$ cat config.mk
export PLATFORM = ihp-sg13g2
export DESIGN_NAME = sopc_v3_onchip_mem_arbiter
export DESIGN_NICKNAME = d
export VERILOG_FILES = /design/src/rtl/sopc_v3_onchip_mem_arbiter.sv
export SDC_FILE = /design/constraint.sdc
export NUM_CORES = 1
export LEC_CHECK = 0
export BUFFER_PORTS_ARGS = -buffer_cell sg13g2_buf_2
export CORE_ASPECT_RATIO = 0.5
export CORE_MARGIN = 20
export CORE_UTILIZATION = 33
export CTS_BUF_LIST = sg13g2_buf_16
export DETAILED_ROUTE_END_ITERATION = 8
export GPL_ROUTABILITY_DRIVEN = 1
export GPL_TIMING_DRIVEN = 0
export HOLD_SLACK_MARGIN = 0.08
export PLACE_DENSITY = 0.82
export SLEW_MARGIN = 30
export SYNTH_ARGS = -nofsm -noshare
export SYNTH_HDL_FRONTEND = slang
export SYNTH_SLANG_ARGS = --single-unit
$ cat constraint.sdc
create_clock -name clk -period 1.5 [get_ports clk]
set_input_delay 0.3 -clock clk [delete_from_list [all_inputs] [get_ports clk]]
set_output_delay 0.3 -clock clk [all_outputs]
set_load 0.1 [all_outputs]
$ cat src/rtl/sopc_v3_onchip_mem_arbiter.sv
// sopc_v3_onchip_mem_arbiter: two-master round-robin front end for the
// single-port on-chip RAM (1-cycle read latency), with range blocking
// and a drain/halt handshake ahead of RAM clken/reset_req gating.
// Ports:
//   clk, reset         : single clock, synchronous active-high reset
//   m0_*, m1_*         : Avalon-MM slave ports (m0 = CPU data, m1 = DMA)
//   halt_req, halt_ack : quiesce request (level) / idle-and-gated status
//   mem_*              : RAM side; mem_readdata valid cycle after issue
module sopc_v3_onchip_mem_arbiter #(
  parameter int ADDR_W    = 13,
  parameter int DATA_W    = 32,
  parameter int BE_W      = 4,
  parameter int NUM_WORDS = 5000
) (
  input  logic              clk,
  input  logic              reset,
  input  logic [ADDR_W-1:0] m0_address,
  input  logic [BE_W-1:0]   m0_byteenable,
  input  logic              m0_read,
  input  logic              m0_write,
  input  logic [DATA_W-1:0] m0_writedata,
  output logic              m0_waitrequest,
  output logic [DATA_W-1:0] m0_readdata,
  output logic              m0_readdatavalid,
  output logic              m0_err,
  input  logic [ADDR_W-1:0] m1_address,
  input  logic [BE_W-1:0]   m1_byteenable,
  input  logic              m1_read,
  input  logic              m1_write,
  input  logic [DATA_W-1:0] m1_writedata,
  output logic              m1_waitrequest,
  output logic [DATA_W-1:0] m1_readdata,
  output logic              m1_readdatavalid,
  output logic              m1_err,
  input  logic              halt_req,
  output logic              halt_ack,
  output logic [ADDR_W-1:0] mem_address,
  output logic [BE_W-1:0]   mem_byteenable,
  output logic              mem_chipselect,
  output logic              mem_write,
  output logic [DATA_W-1:0] mem_writedata,
  output logic              mem_clken,
  output logic              mem_reset_req,
  input  logic [DATA_W-1:0] mem_readdata
);

  typedef enum logic [1:0] {
    RUN    = 2'd0,
    DRAIN  = 2'd1,
    HALTED = 2'd2
  } state_t;

  // A depth covering the whole address space has no out-of-range words.
  localparam bit FULL_MAP =
    longint'(NUM_WORDS) >= (longint'(1) << ADDR_W);
  localparam logic [ADDR_W-1:0] LIMIT = ADDR_W'(NUM_WORDS);

  state_t state;
  logic   rr_ptr;
  logic   tag_valid;
  logic   tag_id;
  logic   tag_oor;
  logic   err0_q;
  logic   err1_q;
  logic   halt_ack_q;
  logic   clken_q;
  logic   rst_req_q;

  logic              req0;
  logic              req1;
  logic              can_grant;
  logic              grant0;
  logic              grant1;
  logic              acc;
  logic              contended;
  logic              sel_wr;
  logic              sel_oor;
  logic [ADDR_W-1:0] sel_addr;

  assign req0 = m0_read | m0_write;
  assign req1 = m1_read | m1_write;

  assign can_grant = ~reset & (state == RUN) & ~halt_req;

  // rr_ptr only breaks ties; a lone requester always wins.
  assign grant0 = can_grant & req0 & (~req1 | ~rr_ptr);
  assign grant1 = can_grant & req1 & (~req0 | rr_ptr);
  assign acc = grant0 | grant1;
  assign contended = req0 & req1 & acc;

  assign sel_addr = grant1 ? m1_address : m0_address;
  assign sel_wr = grant1 ? m1_write : m0_write;
  assign sel_oor = ~FULL_MAP & (sel_addr >= LIMIT);

  assign mem_address = sel_addr;
  assign mem_byteenable = grant1 ? m1_byteenable : m0_byteenable;
  assign mem_writedata = grant1 ? m1_writedata : m0_writedata;
  assign mem_chipselect = acc & ~sel_oor;
  assign mem_write = mem_chipselect & sel_wr;

  assign m0_waitrequest = reset | (state != RUN) | (req0 & ~grant0);
  assign m1_waitrequest = reset | (state != RUN) | (req1 & ~grant1);

  assign m0_readdatavalid = tag_valid & ~tag_id;
  assign m1_readdatavalid = tag_valid & tag_id;

  // Out-of-range reads return zero instead of stale RAM output.
  assign m0_readdata = (m0_readdatavalid & ~tag_oor) ?
                       mem_readdata : '0;
  assign m1_readdata = (m1_readdatavalid & ~tag_oor) ?
                       mem_readdata : '0;

  assign m0_err = err0_q;
  assign m1_err = err1_q;

  assign halt_ack = halt_ack_q;
  assign mem_clken = clken_q;
  assign mem_reset_req = rst_req_q;

  always_ff @(posedge clk) begin
    if (reset) begin
      state      <= RUN;
      rr_ptr     <= 1'b0;
      tag_valid  <= 1'b0;
      tag_id     <= 1'b0;
      tag_oor    <= 1'b0;
      err0_q     <= 1'b0;
      err1_q     <= 1'b0;
      halt_ack_q <= 1'b0;
      clken_q    <= 1'b1;
      rst_req_q  <= 1'b0;
    end else begin
      tag_valid <= acc & ~sel_wr;
      tag_id    <= grant1;
      tag_oor   <= sel_oor;
      err0_q    <= grant0 & sel_oor;
      err1_q    <= grant1 & sel_oor;
      // Winner of a tie hands priority to the other master.
      if (contended) rr_ptr <= grant0;
      unique case (state)
        RUN: begin
          if (halt_req) state <= DRAIN;
        end
        DRAIN: begin
          if (!tag_valid) begin
            state      <= HALTED;
            halt_ack_q <= 1'b1;
            clken_q    <= 1'b0;
            rst_req_q  <= 1'b1;
          end
        end
        HALTED: begin
          if (!halt_req) begin
            state      <= RUN;
            halt_ack_q <= 1'b0;
            clken_q    <= 1'b1;
            rst_req_q  <= 1'b0;
          end
        end
        default: begin
          state      <= RUN;
          halt_ack_q <= 1'b0;
          clken_q    <= 1'b1;
          rst_req_q  <= 1'b0;
        end
      endcase
    end
  end

endmodule

==> run summary, run 1 <==
stop err = [ERROR DPL-0033] detailed placement checks failed during check placement.
largest net degree at the start of global routing = 9
Mapped Cells = 196
Failed at = global routing (5_1_grt)
synthesized cell area = 2720 µm²
RePlAce Congestion = 0.718
Cell variety after synth = 25
Mapped Avg Cell Area = 13.9 µm²
I/O Buffers = 260
antenna violations before repair = 0
dpl ws = -0.921 ns
Ports = 261
DPL Wire Length = 12.6 mm
Seq/Total Area, Yosys = 18.0%
row cnt = 16
outcome = did not finish
post-synth top area share = 32.7%
Max Buffers Root-to-Sink = 2
top post-synthesis cells by area = mux2_1 33%, and2_1 23%, dfrbpq_1 18%
Synth area leader = mux2_1
CTS Sinks = 10
chip height = 104 µm
# hold bufs at CTS = 0
TritonCTS Buffers = 3
post-synthesis register bit count = 10
Starting Density = 35.1%
worst ep type = top-level output
CTS root buf = buf_16
Die X = 168 µm
htree depth = 1
warnings from Yosys = 1
worst_ep grt = mem_writedata[26]
[repair_timing]
item / 4_1_cts
pin swaps: 1
resized for setup: 181
endpoints found under the setup margin: 101
setup buffers: 7
[kinds of logic after synthesis]
logic type             share of synthesized area (%)
AO/OA/AOI/OAI                                   6.00
XOR/XNOR                                       0.534
buffers and inverters                           8.54
flip-flops                                      18.0
multiplexers                                    33.4
other                                          0.267
AND/OR/NAND/NOR                                 33.2
[Yosys cell counts]
master / count
or4_2: 1
nor2_1: 10
nand2b_1: 1
a21o_1: 1
xnor2_1: 1
a22oi_1: 2
dfrbpq_1: 10
a221oi_1: 2
mux2_2: 1
tiehi: 1
nor4_1: 1
nand2_1: 1
o21ai_1: 5
nand3b_1: 1
and4_1: 2
nor2b_1: 5
and2_1: 68
buf_8: 6
inv_1: 6
mux2_1: 49
or4_1: 2
buf_1: 8
a21oi_1: 6
or2_1: 3
nor3_1: 3
[through the flow]
stage	cells	hold WS (ns)	instance area, µm²	util, %
4_1_cts	487	0.332	7000	90.3
3_3_place_gp	465	0.323	5350	69.0
2_1_floorplan	205	0.299	2990	-
3_5_place_dp	477	0.329	5440	70.1
==> run 2: changes to the inputs <==
--- a/config.mk
+++ b/config.mk
@@ -6,15 +6,12 @@
 export NUM_CORES = 1
 export LEC_CHECK = 0
 export BUFFER_PORTS_ARGS = -buffer_cell sg13g2_buf_2
-export CORE_ASPECT_RATIO = 0.5
 export CORE_MARGIN = 20
-export CORE_UTILIZATION = 33
-export CTS_BUF_LIST = sg13g2_buf_16
+export CORE_UTILIZATION = 25
 export DETAILED_ROUTE_END_ITERATION = 8
 export GPL_ROUTABILITY_DRIVEN = 1
 export GPL_TIMING_DRIVEN = 0
-export HOLD_SLACK_MARGIN = 0.08
-export PLACE_DENSITY = 0.82
+export PLACE_DENSITY_LB_ADDON = 0.15
 export SLEW_MARGIN = 30
 export SYNTH_ARGS = -nofsm -noshare
 export SYNTH_HDL_FRONTEND = slang
==> run 2 against run 1 <==
Compared with the run above:
- the flow now finishes, with violations (negative setup slack)
- synthesized cell count unchanged
- area after synthesis stayed put
==> run summary, run 2 <==
outcome = finished with violations (was did not finish)
failing checks = negative setup slack
CP delay by family, top = buffers and inverters
antenna violations before repair = 0
worst reg-to-reg path cell count = 8
RSZ-0062 raised after global routing = yes
critical-path maximum fanout = 8
XOR/XNOR Fraction of Synth Area = 0.534% (unchanged)
commonest non-fill, non-tap cell in the layout = buf_2
max FFs per register = 2
worst r2r dst = m0_err$_SDFF_PP0_
Total GRT Usage = 10.6%
Clk Latency, worst-skew pair = 0.17 ns
# hold bufs at CTS = 0 (unchanged)
Max Buffers Root-to-Sink = 2 (unchanged)
core area = 10,200 µm²
clock-pin slew on the worst setup and hold paths = 0.04 ns
worst vdd ir = 3000 µV
multiplexer share of the synthesized area = 33.4% (unchanged)
PwrDens = 216 nW/µm²
synthesized cell area = 2720 µm² (unchanged)
nets = 633
antenna fix cells = 0
Crit. Startpoint = halt_req
Ports = 261 (unchanged)
largest net degree at the start of global routing = 9
Largest Register = state
Hold Violations, Final = 0
layout cell share with drive strength beyond 1 = 70.6%
htree depth = 1 (unchanged)
Final Cycle Share = 115%
Most used DFF post-synth = dfrbpq_1 (unchanged)
final setup margin = -0.232 ns
post-synthesis register bit count = 10 (unchanged)
WL final = 18.3 mm
Synth area leader = mux2_1 (unchanged)
Arr. time, crit path = 1.43 ns
dpl ws = -0.925 ns (was -0.921 ns)
Max Freq = 577 MHz
top-count cell post-synth = and2_1 (unchanged)
I/O Buffers = 260 (unchanged)
pins over their fanout limit = 0
Die X = 144 µm (was 168 µm)
post-synth top area share = 32.7% (unchanged)
Tapcell Cnt = 0
most frequent CP cell = buf_16
largest family of logic cells by synthesized area = multiplexers (unchanged)
Die ar. = 20,800 µm²
compound-cell area share of the yosys netlist = 6.00% (unchanged)
final setup vio count = 53
RePlAce Congestion = 0.663 (was 0.718)
Routed WL per cell = 37.0 µm
1st-iter DRT viols = 183
drt pass-1 iters = 4
via count = 2,585
max_slew headroom = 90.7%
Crit path required time = 1.20 ns
fillers = 393
Critical Path Start Type = primary input
Mapped Avg Cell Area = 13.9 µm² (unchanged)
# DRC = 0
Seq/Total Area, Yosys = 18.0% (unchanged)
area of the multi-input gates = 2100 µm²
leakage dissipation = 292 nW
warnings from Yosys = 1 (unchanged)
global-route wire length before repair = 23.6 mm
skew final = 0.00195 ns
Slew @ Worst Pin = 0.234 ns
P&R area growth vs syn = 181%
start of the worst register-to-register path = state[0]$_SDFFE_PP0P_
Post-Layout Inst Area = 7640 µm²
hold slack = 0.289 ns
total grt overflow = 0
crit-path cells = buf_16 -> or4_2 -> a221oi_1 -> buf_8 -> buf_16 -> buf_16 -> buf_16 -> mux2_2 -> buf_8
Slew Limit Fails = 0
ANT nets after route = 0
critical path class = primary input to output port
worst reg2reg setup slack = 0.19 ns
row cnt = 26 (was 16)
cell count along the critical path = 9
Largest stage delay, worst path = 0.25 ns
Sum Neg Setup Slack = -9.90 ns
slowest CP cell = or4_2
list of most frequent post-synthesis cells = 68 x and2_1, 49 x mux2_1, 10 x dfrbpq_1, 10 x nor2_1, 8 x buf_1 (unchanged)
Starting Density = 26.7% (was 35.1%)
top post-synthesis cells by area = mux2_1 33%, and2_1 23%, dfrbpq_1 18% (unchanged)
number of global-route vias before repair = 2,583
chip height = 144 µm (was 104 µm)
DPL Wire Length = 13.6 mm (was 12.6 mm)
DR vias/cell = 5.23
Critical Path End = mem_writedata[28]
CTS Sinks = 10 (unchanged)
Cell variety after synth = 25 (unchanged)
min Tclk post-route = 1.73 ns
commonest cells after routing, fill and taps aside = 165 x buf_2, 91 x buf_8, 66 x and2_1
CTS tree = built
max cap viols = 0
CTS root buf = buf_4 (was buf_16)
post-synthesis simple-gate area fraction = 33.2% (unchanged)
register area = 495 µm²
worst path buffer plus inverter count = 6
Hold WC Path Type = primary input to flip-flop
Mapped Cells = 196 (unchanged)
Worst Setup End Kind = output port
TritonCTS Buffers = 3 (unchanged)
Placement Cell Area = 5440 µm² (unchanged)
==> run 2: routing by layer <==
layer   GRT usage (%)  wire [µm]
Metal4              0        295
Metal3           16.8       8060
Metal5              0          0
Metal2           26.9       9920
==> run 2: how the worst min path moves through the flow <==
stage | slack (ns) | cells past startpoint | startpoint | endpoint
after floorplan | 0.30 | 1 | state[1]$_SDFFE_PP0P_ | state[0]$_SDFFE_PP0P_
after global placement | 0.32 | 2 | mem_reset_req$_SDFFE_PP0P_ | mem_reset_req$_SDFFE_PP0P_
after detailed placement | 0.32 | 2 | mem_reset_req$_SDFFE_PP0P_ | mem_reset_req$_SDFFE_PP0P_
after CTS | 0.29 | 2 | reset | rr_ptr$_SDFFE_PP0P_
after global routing | 0.29 | 2 | reset | mem_reset_req$_SDFFE_PP0P_
final | 0.29 | 2 | reset | rr_ptr$_SDFFE_PP0P_
==> run 2: timing repair <==
action                                  4_1_cts  5_1_grt
pin swaps                                     1        1
gates resized for setup                     233       30
cloned                                        0        0
endpoints found under the setup margin      103      107
hold endpoints to repair                      0        0
setup buffers                                 9        6
==> run 2: area by class of cell <==
class | instances | area share [%]
flip-flops and latches | 10 | 6.49
plain buffers | 13 | 4.04
clock buffers | 3 | 0.570
multi-input cells | 165 | 27.4
inverters | 6 | 0.428
repair buffers | 287 | 60.1
tie cells | 10 | 0.950
==> run 2: logic make-up after synthesis <==
logic type / after synthesis
AOI/OAI and AO/OA: 16
xor gates and xnor gates: 1
buffers and inverters: 20
DFF: 10
muxes: 50
other: 1
and+or+nand+nor: 98
==> run 2: where the power goes <==
| group | internal [mW] | switching, mW |
|---|---|---|
| combinational | 0.489 | 0.645 |
| clock | 0.0733 | 0.0563 |
| sequential | 0.380 | 0.00697 |
==> run 2: stage by stage <==
stage / cells / total power, mW / util (%)
after floorplan: 205 / 0.997 / -
after global routing: 494 / 1.69 / 74.9
final: 494 / 1.65 / 74.9
after global placement: 465 / 1.24 / 52.5
after CTS: 489 / 1.60 / 72.0
after detailed placement: 477 / 1.25 / 53.3
No activity file was read; power rests on OpenSTA's default activity.
==> run 3: changes to the inputs <==
--- a/config.mk
+++ b/config.mk
@@ -5,10 +5,11 @@
 export SDC_FILE = /design/constraint.sdc
 export NUM_CORES = 1
 export LEC_CHECK = 0
+export ABC_CLOCK_PERIOD_IN_PS = 2200
 export BUFFER_PORTS_ARGS = -buffer_cell sg13g2_buf_2
-export CORE_MARGIN = 20
-export CORE_UTILIZATION = 25
+export CORE_AREA = 20 20 111 114
 export DETAILED_ROUTE_END_ITERATION = 8
+export DIE_AREA = 0 0 131 134
 export GPL_ROUTABILITY_DRIVEN = 1
 export GPL_TIMING_DRIVEN = 0
 export PLACE_DENSITY_LB_ADDON = 0.15
==> constraint.sdc (replaced) <==
create_clock -name clk -period 2.2 [get_ports clk]
set_input_delay 0.44 -clock clk [delete_from_list [all_inputs] [get_ports clk]]
set_output_delay 0.44 -clock clk [all_outputs]
set_load 0.1 [all_outputs]
==> run 3 against run 2 <==
Compared with the run above:
- the flow now finishes without violations
- sequential share of layout area grew 2.0 points
- critical path depth is the same
- register-to-register slack gained 0.76 ns
- total power shrank 41%
- flip-flop and latch count is the same
- first-iteration DRC count shrank 34%
- combinational power shrank 45%
- clock skew is essentially flat
- final area shrank 25%
- non-clock buffer count shrank 12
- via count shrank 2.5%
- largest power group unchanged
==> run summary, run 3 (synthesized netlist as in run 2, its figures left out) <==
# hold bufs at CTS = 0 (unchanged)
# DRC = 0 (unchanged)
critical path class = primary input to output port (unchanged)
fillers = 409 (was 393)
crit-path cells = buf_2 -> or4_2 -> a221oi_1 -> buf_8 -> buf_8 -> buf_8 -> buf_4 -> mux2_1 -> buf_8 (was buf_16 -> or4_2 -> a221oi_1 -> buf_8 -> buf_16 -> buf_16 -> buf_16 -> mux2_2 -> buf_8)
min Tclk post-route = 2.14 ns
row cnt = 24 (was 26)
Total GRT Usage = 11.1% (was 10.6%)
Die X = 131 µm (was 144 µm)
ANT nets after route = 0 (unchanged)
DPL Wire Length = 13.6 mm (about the same)
CTS tree = built (unchanged)
Largest stage delay, worst path = 0.26 ns (was 0.25 ns)
outcome = finished, final reports clean (was finished with violations)
Final Cycle Share = 97.5%
dpl ws = -0.352 ns (was -0.925 ns)
Max Freq = 466 MHz
I/O Buffers = 260 (unchanged)
max_slew headroom = 90.5% (was 90.7%)
WL final = 16.2 mm (was 18.3 mm)
Max Buffers Root-to-Sink = 2 (unchanged)
pins over their fanout limit = 0 (unchanged)
Ports = 261 (unchanged)
Cells after DPL = 477 (unchanged)
CP delay by family, top = buffers and inverters (unchanged)
drt pass-1 iters = 4 (unchanged)
PwrDens = 170 nW/µm² (was 216 nW/µm²)
antenna fix cells = 0 (unchanged)
switching part of the total = 46.5% (was 42.9%)
Crit path required time = 1.76 ns (was 1.20 ns)
worst path buffer plus inverter count = 6 (unchanged)
Switch Pwr = 0.455 mW (was 0.708 mW)
chip height = 134 µm (was 144 µm)
RSZ-0062 raised after global routing = no (was yes)
Tapcell Cnt = 0 (unchanged)
final setup vio count = 0 (was 53)
fin util = 69.8% (was 74.9%)
global-route wire length before repair = 20.4 mm (was 23.6 mm)
core area = 8230 µm² (was 10,200 µm²)
Arr. time, crit path = 1.70 ns (was 1.43 ns)
max cap viols = 0 (unchanged)
Clk pwr share = 9.0% (was 7.9%)
htree depth = 1 (unchanged)
skew final = 0.00180 ns (was 0.00195 ns)
Seq pwr share = 27.0% (was 23.4%)
CTS Sinks = 10 (unchanged)
Hold Violations, Final = 0 (unchanged)
Critical Path Start Type = primary input (unchanged)
via count = 2,521 (was 2,585)
Slew Limit Fails = 0 (unchanged)
clock-pin slew on the worst setup and hold paths = 0.04 ns (about the same)
Metal3 wire length = 6.92 mm (was 8.06 mm)
fin cells = 482 (was 494)
worst vdd ir = 3040 µV (was 3000 µV)
RePlAce Congestion = 0.700 (was 0.663)
slowest CP cell = or4_2 (unchanged)
total grt overflow = 0 (unchanged)
Worst Setup End Kind = output port (unchanged)
Slew @ Worst Pin = 0.238 ns (was 0.234 ns)
Routed WL per cell = 33.6 µm (was 37.0 µm)
final setup margin = 0.0555 ns (was -0.232 ns)
layout cell share with drive strength beyond 1 = 57.5% (was 70.6%)
critical-path maximum fanout = 8 (unchanged)
P&R area growth vs syn = 111% (was 181%)
DR vias/cell = 5.23 (about the same)
1st-iter DRT viols = 120 (was 183)
largest net degree at the start of global routing = 9 (unchanged)
number of global-route vias before repair = 2,332 (was 2,583)
CTS root buf = buf_4 (unchanged)
Metal4 WL = 277 µm (was 295 µm)
Starting Density = 33.0% (was 26.7%)
most frequent CP cell = buf_8 (was buf_16)
Largest Register = state (unchanged)
combinational share of power = 64.1% (was 68.7%)
max FFs per register = 2 (unchanged)
Clk Latency, worst-skew pair = 0.17 ns (about the same)
leakage dissipation = 217 nW (was 292 nW)
antenna violations before repair = 0 (unchanged)
TritonCTS Buffers = 3 (unchanged)
Int Power = 0.523 mW (was 0.942 mW)
Hold WC Path Type = flip-flop to flip-flop (was primary input to flip-flop)
commonest cells after routing, fill and taps aside = 221 x buf_2, 68 x and2_1, 49 x mux2_1 (was 165 x buf_2, 91 x buf_8, 66 x and2_1)
nets = 621 (was 633)
commonest non-fill, non-tap cell in the layout = buf_2 (unchanged)
Die ar. = 17,600 µm² (was 20,800 µm²)
WL Metal2 = 8.99 mm (was 9.92 mm)
run 3: tightest hold or removal path, cell delays in order, from the launching register on:
cell      delay (ns)
dfrbpq_1        0.19
a21oi_1         0.07
nor2_1          0.03
run 3: metrics by stage:
stage          TNS [ns]  instance area (µm²)  power, mW  hold WS, ns
6_report              0                 5740      0.979        0.326
3_5_place_dp     -13.98                 5230      0.831        0.323
4_1_cts               0                 5530      0.947        0.330
5_1_grt               0                 5740       1.01        0.341
2_1_floorplan         0                 2790      0.661        0.299
3_3_place_gp          0                 5140      0.823        0.320
run 3: timing repair:
item	in CTS	in global routing
pin swaps	0	1
setup endpoints to repair	49	39
gates resized for setup	51	22
setup buffers	0	2
run 3: worst paths after layout:
check / depth (start not counted) / end / slack, ns / startpoint
max reg2reg: 6 / m0_err$_SDFF_PP0_ / 0.95 / state[1]$_SDFFE_PP0P_
min reg2reg: 2 / mem_reset_req$_SDFFE_PP0P_ / 0.33 / mem_reset_req$_SDFFE_PP0P_
min: 2 / mem_reset_req$_SDFFE_PP0P_ / 0.33 / mem_reset_req$_SDFFE_PP0P_
max: 9 / mem_writedata[5] / 0.06 / reset
run 3: routing by layer:
layer	vias to the layer above	GRT usage (%)	share of wire, %
Metal4	0	0	1.7
Metal1	1236	-	-
Metal2	1227	27.8	56
Metal3	58	17.9	43
Metal5	-	0	0
run 3: cell type report:
cell class	instances	area (µm²)	area share, %
timing repair buffer	274	2920	50.8
tie	10	72.6	1.26
multi-input combinational	165	1990	34.6
buffer	14	200	3.47
inverter	6	32.7	0.569
sequential	10	490	8.53
clock buffer	3	43.5	0.758
run 3: power groups by stage:
stage | logic [mW] | registers (mW) | clock network [mW]
3_5_place_dp | 0.564 | 0.267 | 0
2_1_floorplan | 0.379 | 0.282 | 0
6_report | 0.627 | 0.264 | 0.0878
5_1_grt | 0.644 | 0.265 | 0.0989
3_3_place_gp | 0.557 | 0.266 | 0
4_1_cts | 0.591 | 0.264 | 0.0915
==> run 4: changes to the inputs <==
--- a/config.mk
+++ b/config.mk
@@ -13,7 +13,8 @@
 export GPL_ROUTABILITY_DRIVEN = 1
 export GPL_TIMING_DRIVEN = 0
 export PLACE_DENSITY_LB_ADDON = 0.15
-export SLEW_MARGIN = 30
+export RECOVER_POWER = 25
+export SLEW_MARGIN = 20
 export SYNTH_ARGS = -nofsm -noshare
 export SYNTH_HDL_FRONTEND = slang
 export SYNTH_SLANG_ARGS = --single-unit
==> run 4 against run 3 <==
Compared with the run above:
- setup slack barely moved
- non-clock buffer count is the same
- hold slack about the same
- maximum frequency is essentially flat
- highest routed layer unchanged
- sequential power barely moved
- clock power about the same
- clock-buffer cell count stayed put
- final area fell by 0.73%
- total power fell by 0.31%
- wire length down 0.17%
==> run summary, run 4 (synthesized netlist as in run 2, its figures left out) <==
Die ar. = 17,600 µm² (unchanged)
CTS Sinks = 10 (unchanged)
core area = 8230 µm² (unchanged)
worst reg-to-reg path cell count = 6 (unchanged)
Hold Violations, Final = 0 (unchanged)
row cnt = 24 (unchanged)
Max Buffers Root-to-Sink = 2 (unchanged)
total grt overflow = 0 (unchanged)
final setup vio count = 0 (unchanged)
pins over their fanout limit = 0 (unchanged)
Ports = 261 (unchanged)
Worst Setup End Kind = output port (unchanged)
DR vias/cell = 5.24 (was 5.23)
RSZ-0062 raised after global routing = no (unchanged)
Critical Path Start Type = primary input (unchanged)
nets = 621 (unchanged)
WHS Path Cells = 2 (unchanged)
Final Cycle Share = 97.5% (about the same)
RePlAce Congestion = 0.700 (unchanged)
1st-iter DRT viols = 137 (was 120)
max FFs per register = 2 (unchanged)
largest net degree at the start of global routing = 9 (unchanged)
I/O Buffers = 260 (unchanged)
critical path class = primary input to output port (unchanged)
PwrDens = 171 nW/µm² (was 170 nW/µm²)
Placement Cell Area = 5230 µm² (unchanged)
chip height = 134 µm (unchanged)
TritonCTS Buffers = 3 (unchanged)
# DRC = 0 (unchanged)
Largest Register = state (unchanged)
Hold WC Path Type = flip-flop to flip-flop (unchanged)
Crit path required time = 1.76 ns (about the same)
layout cell share with drive strength beyond 1 = 52.7% (was 57.5%)
WL final = 16.2 mm (about the same)
CTS tree = built (unchanged)
Starting Density = 33.0% (unchanged)
number of global-route vias before repair = 2,332 (unchanged)
Total GRT Usage = 11.1% (unchanged)
max cap viols = 0 (unchanged)
Slew @ Worst Pin = 0.465 ns (was 0.238 ns)
Arr. time, crit path = 1.70 ns (about the same)
antenna fix cells = 0 (unchanged)
min Tclk post-route = 2.14 ns (about the same)
htree depth = 1 (unchanged)
hold slack = 0.325 ns (was 0.326 ns)
ANT nets after route = 0 (unchanged)
DPL Wire Length = 13.6 mm (unchanged)
Clk Latency, worst-skew pair = 0.17 ns (about the same)
Max Freq = 466 MHz (about the same)
leakage dissipation = 216 nW (was 217 nW)
worst vdd ir = 3040 µV (about the same)
clock-pin slew on the worst setup and hold paths = 0.04 ns (about the same)
commonest non-fill, non-tap cell in the layout = buf_2 (unchanged)
commonest cells after routing, fill and taps aside = 198 x buf_2, 68 x and2_1, 49 x mux2_1 (was 221 x buf_2, 68 x and2_1, 49 x mux2_1)
drt pass-1 iters = 4 (unchanged)
outcome = finished, final reports clean (unchanged)
global-route wire length before repair = 20.4 mm (unchanged)
Post-Layout Inst Area = 5700 µm² (was 5740 µm²)
critical-path maximum fanout = 8 (unchanged)
P&R area growth vs syn = 110% (was 111%)
skew final = 0.00153 ns (was 0.00180 ns)
Tapcell Cnt = 0 (unchanged)
CTS root buf = buf_4 (unchanged)
Routed WL per cell = 33.5 µm (was 33.6 µm)
Die X = 131 µm (unchanged)
Pwr Total = 0.976 mW (was 0.979 mW)
via count = 2,524 (was 2,521)
Slew Limit Fails = 0 (unchanged)
antenna violations before repair = 0 (unchanged)
max_slew headroom = 81.5% (was 90.5%)
## run 4: where the power goes
part	switching, mW	internal, mW
Clock	0.0374	0.0500
Combinational	0.411	0.213
Sequential	0.00616	0.258
## run 4: path summary, 6_finish.rpt
| kind | end | slack [ns] | startpoint |
|---|---|---|---|
| min reg2reg | mem_reset_req$_SDFFE_PP0P_ | 0.33 | mem_reset_req$_SDFFE_PP0P_ |
| max | mem_writedata[5] | 0.06 | reset |
| min | mem_reset_req$_SDFFE_PP0P_ | 0.33 | mem_reset_req$_SDFFE_PP0P_ |
| max reg2reg | m0_err$_SDFF_PP0_ | 0.95 | state[1]$_SDFFE_PP0P_ |
## run 4: cell type report
class / count / area (µm²)
buffer: 14 / 200
timing repair buffer: 274 / 2870
inverter: 6 / 32.7
sequential: 10 / 490
tie: 10 / 72.6
multi-input combinational: 165 / 1990
fill: 425 / 2530
clock buffer: 3 / 43.5
## run 4: stage by stage
step / cells / setup TNS [ns] / setup WS, ns / utilization [%]
final: 482 / 0 / 0.0552 / 69.3
after global routing: 482 / 0 / 0.00310 / 69.3
after CTS: 480 / 0 / 0.00314 / 67.2
after detailed placement: 477 / -13.98 / -0.352 / 63.6
after global placement: 465 / 0 / 0.197 / 62.5
after floorplan: 205 / 0 / 0.323 / -
## run 4: worst max-delay path, cell delays in order
cell      delay [ns]
buf_2           0.10
or4_2           0.26
a221oi_1        0.16
buf_8           0.13
buf_8           0.09
buf_8           0.08
buf_4           0.12
mux2_1          0.21
buf_8           0.12
## run 4: routing by layer
layer	wire, µm	track usage, %	up-vias
Metal1	-	-	1236
Metal3	6900	17.9	53
Metal5	0	0	-
Metal2	8930	27.8	1235
Metal4	328	0	0
## run 4: what timing repair did
action	CTS	global route
gates resized for setup	51	22
endpoints found under the setup margin	49	39
endpoints found under the hold margin	0	0
setup buffers	0	2
hold buffers	0	0
pin swaps	0	1
